### src/rtl/uart_ctrl_if.sv
// uart_ctrl_if: host byte bus plus UART send/receive handshake signals for uart_ctrl.
interface uart_ctrl_if;
  logic       iWR;
  logic [7:0] iWDATA;
  logic       iRD;
  logic [7:0] oRDATA;
  logic       oTX_FULL;
  logic       oTX_IDLE;
  logic       oRX_EMPTY;
  logic       oRX_OVF;
  logic       iCLR_OVF;
  logic       oUT;
  logic [7:0] oUTDATA;
  logic       iUT;
  logic       iUR;
  logic [7:0] iURDATA;
  modport master (
    output iWR, iWDATA, iRD, iCLR_OVF, iUT, iUR, iURDATA,
    input  oRDATA, oTX_FULL, oTX_IDLE, oRX_EMPTY, oRX_OVF, oUT, oUTDATA
  );
  modport slave (
    input  iWR, iWDATA, iRD, iCLR_OVF, iUT, iUR, iURDATA,
    output oRDATA, oTX_FULL, oTX_IDLE, oRX_EMPTY, oRX_OVF, oUT, oUTDATA
  );
endinterface

### src/rtl/uart_ctrl.sv
// uart_ctrl: TX/RX byte FIFOs between a host strobe bus and a level-handshake UART.
module uart_ctrl #(
  parameter int DEPTH_LOG2 = 4
) (
  input logic      iCLK,
  input logic      iRST_N,
  uart_ctrl_if.slave bus
);
  localparam int DEPTH = 1 << DEPTH_LOG2;
  typedef logic [DEPTH_LOG2-1:0] ptr_t;
  typedef logic [DEPTH_LOG2:0]   cnt_t;
  localparam cnt_t FULL = cnt_t'(DEPTH);
  typedef enum logic [2:0] {IDLE, LOAD, REQ, BUSY, GAP} tx_state_t;
  tx_state_t state, stateNxt;
  logic [7:0] txMem [DEPTH];
  logic [7:0] rxMem [DEPTH];
  ptr_t txWp, txRp, rxWp, rxRp;
  cnt_t txCnt, rxCnt;
  logic [7:0] utData;
  logic tmr, txPop, txPush, urD, rxCap, rxPop, rxPush, rxOvf;
  always_comb begin
    stateNxt = state;
    txPop    = 1'b0;
    case (state)
      IDLE: if (txCnt != '0 && bus.iUT) begin
        stateNxt = LOAD;
        txPop    = 1'b1;
      end
      LOAD:    stateNxt = tmr ? REQ : LOAD;
      REQ:     stateNxt = bus.iUT ? REQ : BUSY;
      BUSY:    stateNxt = bus.iUT ? GAP : BUSY;
      GAP:     stateNxt = tmr ? IDLE : GAP;
      default: stateNxt = IDLE;
    endcase
  end
  // A simultaneous pop frees the slot, so a write to a full FIFO still lands
  assign txPush = bus.iWR && (txCnt != FULL || txPop);
  assign rxCap  = bus.iUR && !urD;
  assign rxPop  = bus.iRD && rxCnt != '0;
  assign rxPush = rxCap && (rxCnt != FULL || rxPop);
  always_ff @(posedge iCLK or negedge iRST_N) begin
    if (!iRST_N) begin
      state  <= IDLE;
      tmr    <= 1'b0;
      utData <= '0;
      txWp   <= '0;
      txRp   <= '0;
      txCnt  <= '0;
      rxWp   <= '0;
      rxRp   <= '0;
      rxCnt  <= '0;
      urD    <= 1'b1;
      rxOvf  <= 1'b0;
    end else begin
      state  <= stateNxt;
      tmr    <= (state == LOAD || state == GAP) && !tmr;
      utData <= txPop ? txMem[txRp] : utData;
      txWp   <= txWp + ptr_t'(txPush);
      txRp   <= txRp + ptr_t'(txPop);
      txCnt  <= txCnt + cnt_t'(txPush) - cnt_t'(txPop);
      rxWp   <= rxWp + ptr_t'(rxPush);
      rxRp   <= rxRp + ptr_t'(rxPop);
      rxCnt  <= rxCnt + cnt_t'(rxPush) - cnt_t'(rxPop);
      urD    <= bus.iUR;
      rxOvf  <= (rxCap && !rxPush) ? 1'b1 : bus.iCLR_OVF ? 1'b0 : rxOvf;
    end
  end
  always_ff @(posedge iCLK) begin
    if (txPush) txMem[txWp] <= bus.iWDATA;
    if (rxPush) rxMem[rxWp] <= bus.iURDATA;
  end
  assign bus.oRDATA    = rxMem[rxRp];
  assign bus.oTX_FULL  = txCnt == FULL;
  assign bus.oTX_IDLE  = txCnt == '0 && state == IDLE && bus.iUT;
  assign bus.oRX_EMPTY = rxCnt == '0;
  assign bus.oRX_OVF   = rxOvf;
  assign bus.oUT       = state == REQ || state == BUSY;
  assign bus.oUTDATA   = utData;
endmodule

### src/flat_wrapper.sv
// flat-port wrapper written by rule: the top's interface ports become plain ports
module uart_ctrl_flat 
#(
  parameter int DEPTH_LOG2 = 4
)
  (iCLK, iRST_N, bus_iWR, bus_iWDATA, bus_iRD, bus_iCLR_OVF, bus_iUT, bus_iUR, bus_iURDATA, bus_oRDATA, bus_oTX_FULL, bus_oTX_IDLE, bus_oRX_EMPTY, bus_oRX_OVF, bus_oUT, bus_oUTDATA);
  uart_ctrl_if bus_i ();
  input logic iCLK;
  input logic iRST_N;
  input wire logic [$bits(bus_i.iWR)-1:0] bus_iWR;
  input wire logic [$bits(bus_i.iWDATA)-1:0] bus_iWDATA;
  input wire logic [$bits(bus_i.iRD)-1:0] bus_iRD;
  input wire logic [$bits(bus_i.iCLR_OVF)-1:0] bus_iCLR_OVF;
  input wire logic [$bits(bus_i.iUT)-1:0] bus_iUT;
  input wire logic [$bits(bus_i.iUR)-1:0] bus_iUR;
  input wire logic [$bits(bus_i.iURDATA)-1:0] bus_iURDATA;
  output wire logic [$bits(bus_i.oRDATA)-1:0] bus_oRDATA;
  output wire logic [$bits(bus_i.oTX_FULL)-1:0] bus_oTX_FULL;
  output wire logic [$bits(bus_i.oTX_IDLE)-1:0] bus_oTX_IDLE;
  output wire logic [$bits(bus_i.oRX_EMPTY)-1:0] bus_oRX_EMPTY;
  output wire logic [$bits(bus_i.oRX_OVF)-1:0] bus_oRX_OVF;
  output wire logic [$bits(bus_i.oUT)-1:0] bus_oUT;
  output wire logic [$bits(bus_i.oUTDATA)-1:0] bus_oUTDATA;
  assign bus_i.iWR = bus_iWR;
  assign bus_i.iWDATA = bus_iWDATA;
  assign bus_i.iRD = bus_iRD;
  assign bus_i.iCLR_OVF = bus_iCLR_OVF;
  assign bus_i.iUT = bus_iUT;
  assign bus_i.iUR = bus_iUR;
  assign bus_i.iURDATA = bus_iURDATA;
  assign bus_oRDATA = bus_i.oRDATA;
  assign bus_oTX_FULL = bus_i.oTX_FULL;
  assign bus_oTX_IDLE = bus_i.oTX_IDLE;
  assign bus_oRX_EMPTY = bus_i.oRX_EMPTY;
  assign bus_oRX_OVF = bus_i.oRX_OVF;
  assign bus_oUT = bus_i.oUT;
  assign bus_oUTDATA = bus_i.oUTDATA;
  uart_ctrl #(.DEPTH_LOG2(DEPTH_LOG2)) u_core (.iCLK(iCLK), .iRST_N(iRST_N), .bus(bus_i));
endmodule
### config.mk
export PLATFORM = asap7
export DESIGN_NAME = uart_ctrl_flat
export DESIGN_NICKNAME = d
export VERILOG_FILES = /design/src/rtl/uart_ctrl_if.sv /design/src/rtl/uart_ctrl.sv /design/src/flat_wrapper.sv
export SDC_FILE = /design/constraint.sdc
export NUM_CORES = 1
export LEC_CHECK = 0
export BUFFER_PORTS_ARGS = -buffer_cell BUFx2_ASAP7_75t_R
export CORE_AREA = 1 1 22.6 22.8
export CORNER = BC
export DETAILED_ROUTE_END_ITERATION = 7
export DIE_AREA = 0 0 23.6 23.8
export GPL_TIMING_DRIVEN = 0
export SLEW_MARGIN = 20
export SYNTH_ARGS = -nofsm -noshare
export SYNTH_HDL_FRONTEND = slang
export SYNTH_SLANG_ARGS = --single-unit
export TNS_END_PERCENT = 1
### constraint.sdc
# times in ps, capacitances in fF
create_clock -name iCLK -period 240 [get_ports iCLK]
set_input_delay 24 -clock iCLK [delete_from_list [all_inputs] [get_ports iCLK]]
set_output_delay 24 -clock iCLK [all_outputs]
set_load 3 [all_outputs]
==> After elaboration in Yosys (flattened, before gate mapping) <==
Memories as Yosys holds them, arrays and structs flattened. A register that Yosys moved wholly into a read port is not among the register bits.
Cells that the tools add are included.
{ "classes": {"n_addsub": 8, "muxes": 14, "eq_ne": 8, "n_reduce_logical": 23} }
{ "ops": {"columns": ["cell", "count"], "rows": [
  ["adder 4 x 1 -> 4 bit", 4],
  ["one-hot mux 3 bit (5 select lines)", 1],
  ["adder 5 x 1 -> 5 bit", 2],
  ["logical NOT 5 bit", 2],
  ["!= test 5 bit (second input constant)", 2],
  ["nonzero test 5 bit", 2],
  ["subtractor 5 x 1 -> 5 bit", 2],
  ["logical AND 1 bit", 9],
  ["two-way mux 1 bit", 9],
  ["two-way mux 3 bit", 3],
  ["equality test 3 x 2 -> 1 bit (second input constant)", 2],
  ["equality test 5 bit (second input constant)", 1],
  ["logical NOT 1 bit", 4],
  ["logical OR 1 bit", 4],
  ["equality test 3 x 1 -> 1 bit (second input constant)", 1],
  ["equality test 3 bit (second input constant)", 1],
  ["logical NOT 3 bit", 1],
  ["two-way mux 2 bit", 1],
  ["!= test 2 x 1 -> 1 bit (second input constant)", 1],
  ["nonzero test 2 bit", 1]
]} }
{ "word_totals": {"memories": 2, "mem_bits_rw": 256, "word_cells": 65, "input_bits": 23, "ff_bits": 32} }
{ "mem_list": {"columns": ["name", "depth", "word_bits", "read_ports", "rd_clocked_by_memory_dff", "write_ports", "line", "source"], "rows": [
  ["u_core.rxMem", 16, 8, 1, 0, 1, "uart_ctrl.sv:16", "logic [7:0] rxMem [DEPTH];"],
  ["u_core.txMem", 16, 8, 1, 1, 1, "uart_ctrl.sv:15", "logic [7:0] txMem [DEPTH];"]
]} }

==> Longest topological paths before layout <==
Gate-level depths: netlist of the first run.
{ "depth": {"depth_word": 8, "mapped_depth": 10, "depth_no_buf": 9} }

==> Worst setup path before layout of the first run <==
OpenSTA, ideal clock, no wires.
{ "synth_path": {"path_type": "flip-flop to flip-flop", "from": "reg u_core.rxCnt[1]", "to": "reg u_core.rxCnt[4]", "n_path_buf": 1, "synth_period_minus_slack_ps": 268.8, "setup_time_ps": 14.7, "required_time_ps": 225.3, "path_slack_ps": -28.8, "path_stages_with_launch": 11, "arrival_time_ps": 254.2, "cell_sequence": "DFFASRHQNx1 -> AND5x1 -> OR3x1 -> BUFx2 -> OA21x2 -> NOR2x1 -> FAx1 -> OR4x1 -> INVx1 -> AO21x1 -> XNOR2x2"} }
{ "synth_via": {"elab_chain_len": 6} }
{ "synth_lines": {"columns": ["element", "line", "source"], "rows": [
  ["from (decl)", "uart_ctrl.sv:18", "cnt_t txCnt, rxCnt;"],
  ["from (signal assigned)", "uart_ctrl.sv:63", "rxCnt <= rxCnt + cnt_t'(rxPush) - cnt_t'(rxPop);"],
  ["nonzero test 5 bit", "uart_ctrl.sv:39", "assign rxPop = bus.iRD && rxCnt != '0;"],
  ["logical AND 1 bit", "uart_ctrl.sv:39", null],
  ["logical OR 1 bit", "uart_ctrl.sv:40", "assign rxPush = rxCap && (rxCnt != FULL || rxPop);"],
  ["logical AND 1 bit", "uart_ctrl.sv:40", null],
  ["adder 5 x 1 -> 5 bit", "uart_ctrl.sv:63", null],
  ["subtractor 5 x 1 -> 5 bit (*)", "uart_ctrl.sv:63", null]
]} }
Every way passes the cells marked *; elsewhere a longest branch is shown, timed or not.
A chain may end at the register's enable or synchronous reset.

==> Worst setup path in the final report of the first run <==
{ "layout_path": {"from": "reg u_core.rxRp[0]", "to": "out bus_oRDATA[0]"} }
{ "layout_via": {"elab_chain_len": 1} }
{ "layout_lines": {"columns": ["element", "line", "source"], "rows": [
  ["from (decl)", "uart_ctrl.sv:17", "ptr_t txWp, txRp, rxWp, rxRp;"],
  ["from (signal assigned)", "uart_ctrl.sv:62", "rxRp <= rxRp + ptr_t'(rxPop);"],
  ["memory (16 x 8 bit)", null, null],
  ["to (decl)", "flat_wrapper.sv:17", "output wire logic [$bits(bus_i.oRDATA)-1:0] bus_oRDATA;"]
]} }
Every way passes these cells.

==> results.yml, run 1 <==
worst_setup_path:
  slowest_delay_ps: 58
  crit_required_ps: 216
  crit_type: "reg2out"
  start_kind: "register"
  crit_fanout: 6
  path_buf_inv: 3
  crit_chain: "BUFx6f -> BUFx6f -> NAND2x1 -> OA211x2 -> OA21x2 -> AO21x1 -> AO21x1 -> BUFx3"
  path_delay_family: "compound AO/OA/AOI/OAI gates"
  cp.arrival_ps: 265
  cp_slowest_cell: "DFFASRHQNx1"
  worst_setup_path_end_kind: "output pin"
floorplan:
  die_h_um: 23.8
  chipWidth_um: 23.6
  pin_count: 44
  rows: 80
  start_util: 0.444
  die_area_um2: 562
  coreArea_um2: 465
placed_design:
  gp_congestion: 0.580
  place_ws_ps: -35.6
  dpl.hpwl_um: 3330
  dpl.cell_count: 1809
  port_buffers: 42
  placed_area_um2: 216
synth:
  synth.distinct_cells: 39
  ys.flop_type: "DFFHQNx1"
  ys_ff_latch: 296
  synth_seq_area_share: 0.435
  syn_area_um2: 206
  syn_avg_cell_area_um2: 0.132
  async_reset_ff_frac: 0.135
  yosysWarningCount: 1
  postSynthCellCount: 1568
pwr:
  powerDensity_mw_per_mm2: 47600
  vdd_ir_drop_max_mv: 17.8
  totalPowerFinal_mw: 10.9
  p_leak_nw: 141
finish:
  syn2layout_area_growth_pct: 10.6
  fin_cells: 1891
  filler_cell_count: 2442
  final_cell_area_um2: 228
  fin_nets: 1748
  final_cell_mix: "AO21x1, DFFHQNx1, NOR2x1"
  final_common_cell: "AO21x1"
  antenna_cells: 0
  drive_gt1_frac: 0.317
outcome:
  outcome: "finished, violations left"
  violations: "hold timing, setup timing"
route:
  drt_iter0_drc: 359
  vias_per_cell: 7.39
  ant_nets: 0
  routedWlPerCell_um: 2.55
  drcViolationCount: 0
  routed-via-count: 14000
  first_pass_iters: 4
  wirelength_um: 4820
sta:
  finalCriticalPeriod_ps: 289
  clock-skew-final_ps: 5.95
  tightest_slew_ps: 162
  fin_ws_ps: -49.1
  whs_ps: -1.41
  relSlewSlack: 0.495
  finalSetupViolCount: 10
  max_freq_mhz: 3460
  finalHoldViolCount: 2
  drv_slew: 0
  fin_crit_sh: 1.20
  rsz0062_at_grt: "true"
clock_tree:
  cts_sinks: 296
  cts_htree_levels: 1
  clk_pin_slew_ps: 15
  clock-root-buffer: "BUFx8"
  cts_tree: "built"
  clk_latency_ps: 66
  cts_buffers: 17
  cts_buffer_depth: 3
grt:
  grt_overflow: 0
  first_global_vias: 12600
  track_usage: 0.102
  grt_max_degree: 41
  grt_pass1_wl_um: 7190
worst_hold_path:
  hold_class: "in2async"
job:
  drv_cap: 0
## report_power, final
group / total, mW / internal (mW) / switching [mW]
combinational: 5.10 / 2.88 / 2.22
sequential: 4.36 / 3.59 / 0.774
clock: 1.40 / 0.740 / 0.662
total: 10.9 / 7.21 / 3.66
## metal layers
metal | GRT usage | up-vias | share of wire | wire (µm)
M2 | 0.235 | 7892 | 0.40 | 1920
M7 | 0 | - | 0 | 0
M4 | 0.0111 | 59 | 0.056 | 270
M5 | 0.0127 | 0 | 0.017 | 80
M6 | 0 | 0 | 0 | 0
M1 | - | 5466 | - | -
M3 | 0.232 | 558 | 0.53 | 2550
## worst register-to-register path: stages, from the launching register on
cell and delay (ps):
DFFASRHQNx1 64, AND5x2 32, OR3x1 22, BUFx3 16, OA21x2 16, NOR2x1 11
FAx1 23, OR4x1 31, INVx1 7, AO21x1 12, XNOR2x2 21
## cell type report
cell class	instances	area [µm²]	area share
Buffer	137	14.5	0.0637
Clock buffer	24	6.30	0.0276
Clock inverter	3	0.219	0.000958
Inverter	111	4.87	0.0213
Multi-Input combinational cell	1022	98.5	0.432
Sequential cell	296	89.8	0.394
Tap cell	160	4.67	0.0204
Tie cell	40	1.75	0.00767
Timing Repair Buffer	98	7.54	0.0330
## metrics by stage
stage	util	hold slack, ps	TNS, ps
floorplan	-	-1.79	-31.5
global placement	0.465	28.6	-65.4
detailed placement	0.465	28.5	-67.2
CTS	0.490	0.186	-434
global route	0.490	0.204	-494
finish	0.490	-1.41	-430
## timing repair
action | 4_1_cts | 5_1_grt
cloned | 2 | 0
setup buffers | 4 | 0
endpoints found under the hold margin | 148 | 0
hold buffers | 50 | 0
resized for setup | 40 | 8
endpoints found under the setup margin | 15 | 25
pin swaps | 20 | 2
## cells in the mapped netlist, types with 3 or more instances
| cell type | instances | area share |
|---|---|---|
| OR3x1 | 28 | 0.012 |
| DFFASRHQNx1 | 40 | 0.073 |
| OAI22x1 | 4 | 0.0028 |
| INVx1 | 110 | 0.023 |
| AND3x1 | 29 | 0.012 |
| OA22x2 | 6 | 0.0042 |
| DFFHQNx1 | 256 | 0.36 |
| BUFx6f | 30 | 0.021 |
| XNOR2x2 | 18 | 0.014 |
| NOR2x1 | 184 | 0.078 |
| AO21x1 | 262 | 0.11 |
| OA21x2 | 97 | 0.048 |
| NAND2x1 | 159 | 0.067 |
| AND2x2 | 69 | 0.029 |
| BUFx12f | 4 | 0.0051 |
| BUFx2 | 64 | 0.023 |
| OR2x2 | 9 | 0.0038 |
| AO21x2 | 6 | 0.0030 |
| AND4x1 | 13 | 0.0064 |
| XOR2x2 | 3 | 0.0023 |
| OR4x1 | 12 | 0.0059 |
| BUFx3 | 38 | 0.016 |
| AO221x1 | 22 | 0.016 |
| OAI21x1 | 17 | 0.0096 |
| OA211x2 | 68 | 0.038 |
## final timing paths
path / start / to / slack [ps] / cells past startpoint
max in group asynchronous: iRST_N / u_core.urD / 176 / 2
hold reg to reg: u_core.rxMem[7][0] / u_core.rxMem[7][0] / 45 / 2
min in group iCLK: bus_iWR / u_core.txWp[1] / 3 / 4
setup / recovery: u_core.rxRp[0] / bus_oRDATA[0] / -49 / 8
hold / removal: iRST_N / u_core.tmr / -1 / 2
setup reg to reg: u_core.rxCnt[1] / u_core.rxCnt[4] / -28 / 10
## registers in the layout, indices dropped and copies added, names as in the netlist, 5 cells and up
name                flops
u_core.rxMem          128
u_core.txMem          128
u_core.txCnt            5
u_core.rxCnt            5
u_core.bus.oUTDATA      8
## cells by family after synthesis
family,after synthesis,synth area share
other cells,1,0.000212
xor+xnor,21,0.0163
flops,296,0.435
simple gates,512,0.221
compound gates,487,0.236
buf+inv,249,0.0897
fa+ha+maj,2,0.00198
No activity file was read; power rests on OpenSTA's default activity.
==> run 2: changes to the inputs <==
--- a/config.mk
+++ b/config.mk
@@ -11,6 +11,7 @@
 export DETAILED_ROUTE_END_ITERATION = 7
 export DIE_AREA = 0 0 23.6 23.8
 export GPL_TIMING_DRIVEN = 0
+export SETUP_SLACK_MARGIN = 50.0
 export SLEW_MARGIN = 20
 export SYNTH_ARGS = -nofsm -noshare
 export SYNTH_HDL_FRONTEND = slang
==> results.yml, run 2 (same netlist as run 1, synthesis figures left out) <==
route:
  drcViolationCount: 0
  drt-m2-wl_um: 1950
  dr_wl_m3_um: 2540
  routedWlPerCell_um: 2.55
  wirelength_um: 4850
  route.m4.wl_um: 277
  first_pass_iters: 4
  routed-via-count: 14100
  drt_iter0_drc: 260
  ant_nets: 0
  vias_per_cell: 7.40
floorplan:
  pin_count: 44
  die_area_um2: 562
  start_util: 0.444
  coreArea_um2: 465
  rows: 80
  chipWidth_um: 23.6
  die_h_um: 23.8
clock_tree:
  cts_buffer_depth: 3
  clk_pin_slew_ps: 16
  clk_latency_ps: 67
  cts_tree: "built"
  clock-root-buffer: "BUFx8"
  cts_buffers: 18
  cts_htree_levels: 1
  cts_sinks: 296
sta:
  rsz0062_at_grt: "true"
  clock-skew-final_ps: 6.59
  fin_ws_ps: -49.0
  finalCriticalPeriod_ps: 289
  tightest_slew_ps: 150
  fin_crit_sh: 1.20
  finalSetupTns_ps: -417
  drv_slew: 0
  finalHoldViolCount: 0
  max_freq_mhz: 3460
  relSlewSlack: 0.532
  finalSetupViolCount: 10
finish:
  fin_nets: 1755
  antenna_cells: 0
  final_cell_area_um2: 239
  final_cell_mix: "AO21x1, DFFHQNx1, NOR2x1"
  fin_cells: 1902
  final_common_cell: "AO21x1"
  drive_gt1_frac: 0.360
  syn2layout_area_growth_pct: 15.8
outcome:
  outcome: "finished, violations left"
  violations: "setup timing"
grt:
  track_usage: 0.103
  grt_overflow: 0
  grt_max_degree: 40
  grt_pass1_wl_um: 7280
  first_global_vias: 12600
worst_setup_path:
  crit_fanout: 6
  crit_required_ps: 216
  cp.arrival_ps: 265
  crit_type: "reg2out"
  worst_setup_path_end_kind: "output pin"
  start_kind: "register"
job:
  drv_cap: 0
pwr:
  power.internal_mw: 7.42
  combPwrFrac: 0.472
  swShare: 0.339
  powerDensity_mw_per_mm2: 47000
  power.share.clock: 0.134
  power_switching_mw: 3.80
  vdd_ir_drop_max_mv: 21.4
  seqPwrFrac: 0.394
  p_leak_nw: 158
placed_design:
  dpl.hpwl_um: 3350
  port_buffers: 42
  placed_area_um2: 216
  gp_congestion: 0.593
  dpl.cell_count: 1809
worst_hold_path:
  hold_class: "in2reg"
run 2: cell type report:
type / instances / area [µm²]
fill: 2422 / 226
multi-input combinational: 1022 / 102
sequential: 296 / 89.8
buffer: 138 / 19.7
timing repair buffer: 103 / 8.18
clock buffer: 28 / 7.01
inverter: 111 / 4.90
tap: 160 / 4.67
tie: 40 / 1.75
clock inverter: 4 / 0.598
run 2: worst max-delay path, stage by stage (launching register included):
cell and delay, ps:
DFFASRHQNx1 40, BUFx3 20, BUFx6f 18, BUFx6f 14, NAND2x1 5, OA211x2 26
OR3x1 24, AND3x1 15, AO21x1 18, BUFx3 16
run 2: power by group through the flow:
stage	clock network (mW)	registers, mW	logic, mW
3_3_place_gp	0	4.41	4.94
6_report	1.50	4.43	5.30
2_1_floorplan	0	4.33	4.35
5_1_grt	1.57	4.49	5.51
3_5_place_dp	0	4.41	4.96
4_1_cts	1.52	4.43	5.28
run 2: metal layers:
| layer | part of all wire | vias up | GRT usage |
|---|---|---|---|
| M4 | 0.057 | 50 | 0.0136 |
| M7 | 0 | - | 0 |
| M2 | 0.40 | 7985 | 0.242 |
| M6 | 0 | 0 | 0 |
| M5 | 0.016 | 0 | 0.0127 |
| M1 | - | 5484 | - |
| M3 | 0.52 | 560 | 0.228 |
run 2: per-stage QoR:
stage / power, mW / utilization / setup slack (ps) / hold slack (ps)
after global placement: 9.35 / 0.465 / -28.1 / 28.3
after detailed placement: 9.37 / 0.465 / -28.2 / 28.7
final: 11.2 / 0.514 / -49.0 / 3.18
after CTS: 11.2 / 0.513 / -48.1 / 0.743
after global routing: 11.6 / 0.514 / -54.8 / 1.31
after floorplan: 8.68 / - / -16.2 / -1.79
run 2: worst paths after layout:
| path | slack (ps) | start | to | cells past startpoint |
|---|---|---|---|---|
| min | 3 | bus_iURDATA[3] | u_core.rxMem[9][3] | 4 |
| min in group asynchronous | 10 | iRST_N | u_core.rxRp[2] | 3 |
| min reg2reg | 45 | u_core.rxMem[11][5] | u_core.rxMem[11][5] | 2 |
| max reg2reg | -25 | u_core.rxCnt[1] | u_core.rxCnt[4] | 10 |
| max in group asynchronous | 169 | iRST_N | u_core.urD | 3 |
| max | -49 | u_core.rxRp[0] | bus_oRDATA[2] | 9 |
run 2: timing repair:
item                                   4_1_cts  5_1_grt
setup endpoints to repair                  294      296
cloned                                       2        0
endpoints found under the hold margin      148        4
pin swaps                                   63      106
hold buffers                                52        1
resized for setup                          189        9
setup buffers                                6        0
==> run 3: changes to the inputs <==
--- a/config.mk
+++ b/config.mk
@@ -11,6 +11,7 @@
 export DETAILED_ROUTE_END_ITERATION = 7
 export DIE_AREA = 0 0 23.6 23.8
 export GPL_TIMING_DRIVEN = 0
+export REMOVE_ABC_BUFFERS = 1
 export SETUP_SLACK_MARGIN = 50.0
 export SLEW_MARGIN = 20
 export SYNTH_ARGS = -nofsm -noshare
==> results.yml, run 3 (same netlist as run 1, synthesis figures left out) <==
pwr:
  vdd_ir_drop_max_mv: 18.4
  powerDensity_mw_per_mm2: 48600
  power_switching_mw: 3.54
  swShare: 0.331
  combPwrFrac: 0.457
  p_leak_nw: 131
  seqPwrFrac: 0.413
  power.internal_mw: 7.15
  power.share.clock: 0.130
finish:
  final_cell_area_um2: 220
  fin_nets: 1624
  utilization: 0.473
  drive_gt1_frac: 0.290
  syn2layout_area_growth_pct: 6.54
  filler_cell_count: 2309
  final_cell_mix: "AO21x1, DFFHQNx1, NOR2x1"
  antenna_cells: 0
  final_common_cell: "AO21x1"
worst_setup_path:
  crit_fanout: 20
  cp_slowest_cell: "DFFASRHQNx1"
  crit_chain: "BUFx6f -> BUFx12 -> OA211x2 -> OR3x1 -> AND3x1 -> AO21x1 -> BUFx3"
  cp-startpoint: "u_core.rxRp[1]"
  path_delay_family: "buffers and inverters"
  r2r-start: "u_core.txCnt[1]"
  slowest_delay_ps: 53
  crit_required_ps: 216
  worst_setup_path_end_kind: "output pin"
  crit_type: "reg2out"
  cp.arrival_ps: 272
  path_buf_inv: 3
  start_kind: "register"
sta:
  tightest_slew_ps: 153
  clock-skew-final_ps: 7.97
  rsz0062_at_grt: "true"
  fin_crit_sh: 1.23
  whs_ps: 2.02
  relSlewSlack: 0.523
  finalHoldViolCount: 0
  finalCriticalPeriod_ps: 296
  max_freq_mhz: 3380
  finalSetupViolCount: 14
  fin_ws_ps: -55.8
  finalSetupTns_ps: -500
  drv_slew: 0
route:
  routedWlPerCell_um: 2.24
  ant_nets: 0
  first_pass_iters: 4
  drt-m2-wl_um: 1710
  dr_wl_m3_um: 1950
  wirelength_um: 3960
  drt_iter0_drc: 279
  vias_per_cell: 7.39
  route.m4.wl_um: 233
  drcViolationCount: 0
  routed-via-count: 13100
job:
  drv_cap: 0
floorplan:
  die_area_um2: 562
  pin_count: 44
  chipWidth_um: 23.6
  start_util: 0.444
  rows: 80
  coreArea_um2: 465
  die_h_um: 23.8
outcome:
  outcome: "finished, violations left"
  violations: "setup timing"
grt:
  grt_pass1_wl_um: 6070
  grt_max_degree: 38
  grt_overflow: 0
  track_usage: 0.0832
  first_global_vias: 11400
placed_design:
  placed_area_um2: 205
  gp_congestion: 0.571
  port_buffers: 43
  dpl.hpwl_um: 2490
  place_ws_ps: -64.1
clock_tree:
  cts_tree: "built"
  clk_pin_slew_ps: 20
  cts_buffers: 17
  clock-root-buffer: "BUFx8"
  cts_htree_levels: 1
  cts_buffer_depth: 3
  clk_latency_ps: 67
  cts_sinks: 296
worst_hold_path:
  hold_path.startpoint: "bus_iWDATA[5]"
  hold_class: "in2reg"
[run 3: stage by stage]
| stage | total power, mW | instances |
|---|---|---|
| global route | 11.1 | 1769 |
| global placement | 9.08 | 1672 |
| detailed placement | 9.15 | 1685 |
| CTS | 10.7 | 1763 |
| floorplan | 8.50 | 1469 |
| finish | 10.7 | 1769 |
[run 3: worst paths after layout]
kind | endpoint | slack (ps) | cells past startpoint
setup / recovery | bus_oRDATA[0] | -56 | 7
hold / removal | u_core.txMem[8][5] | 2 | 3
setup reg to reg | u_core.txCnt[4] | -31 | 9
hold reg to reg | u_core.rxMem[1][5] | 44 | 2
max in group asynchronous | u_core.urD | 171 | 3
min in group asynchronous | u_core.rxCnt[4] | 3 | 3
[run 3: metal layers]
metal / track usage / vias up / part of all wire
M4: 0.0122 / 50 / 0.059
M7: 0 / - / 0
M3: 0.175 / 481 / 0.49
M5: 0.0102 / 0 / 0.017
M2: 0.205 / 7329 / 0.43
M6: 0 / 0 / 0
M1: - / 5220 / -
[run 3: timing repair]
action	CTS	global route
setup buffers	12	5
endpoints found under the setup margin	299	298
hold endpoints to repair	302	0
resized for setup	83	14
gates cloned	5	1
hold buffers	32	0
pin swaps	209	209
[run 3: power groups by stage]
stage / clock (mW) / sequential [mW] / combinational [mW]
4_1_cts: 1.41 / 4.42 / 4.82
2_1_floorplan: 0 / 4.58 / 3.92
6_report: 1.39 / 4.42 / 4.89
3_5_place_dp: 0 / 4.51 / 4.64
5_1_grt: 1.46 / 4.49 / 5.12
3_3_place_gp: 0 / 4.69 / 4.39
[run 3: cell type report]
| type | instances | area, µm² | share of cell area |
|---|---|---|---|
| Tie cell | 40 | 1.75 | 0.00795 |
| Clock buffer | 26 | 6.36 | 0.0289 |
| Inverter | 111 | 5.07 | 0.0231 |
| Tap cell | 160 | 4.67 | 0.0212 |
| Multi-Input combinational cell | 1022 | 100 | 0.456 |
| Sequential cell | 296 | 89.8 | 0.408 |
| Timing Repair Buffer | 111 | 11.9 | 0.0539 |
| Clock inverter | 3 | 0.204 | 0.000928 |
[run 3: worst min-delay path: cells and delay by family]
kind	cells	cell delay, ps
compound gates	1	22
buf+inv	2	36
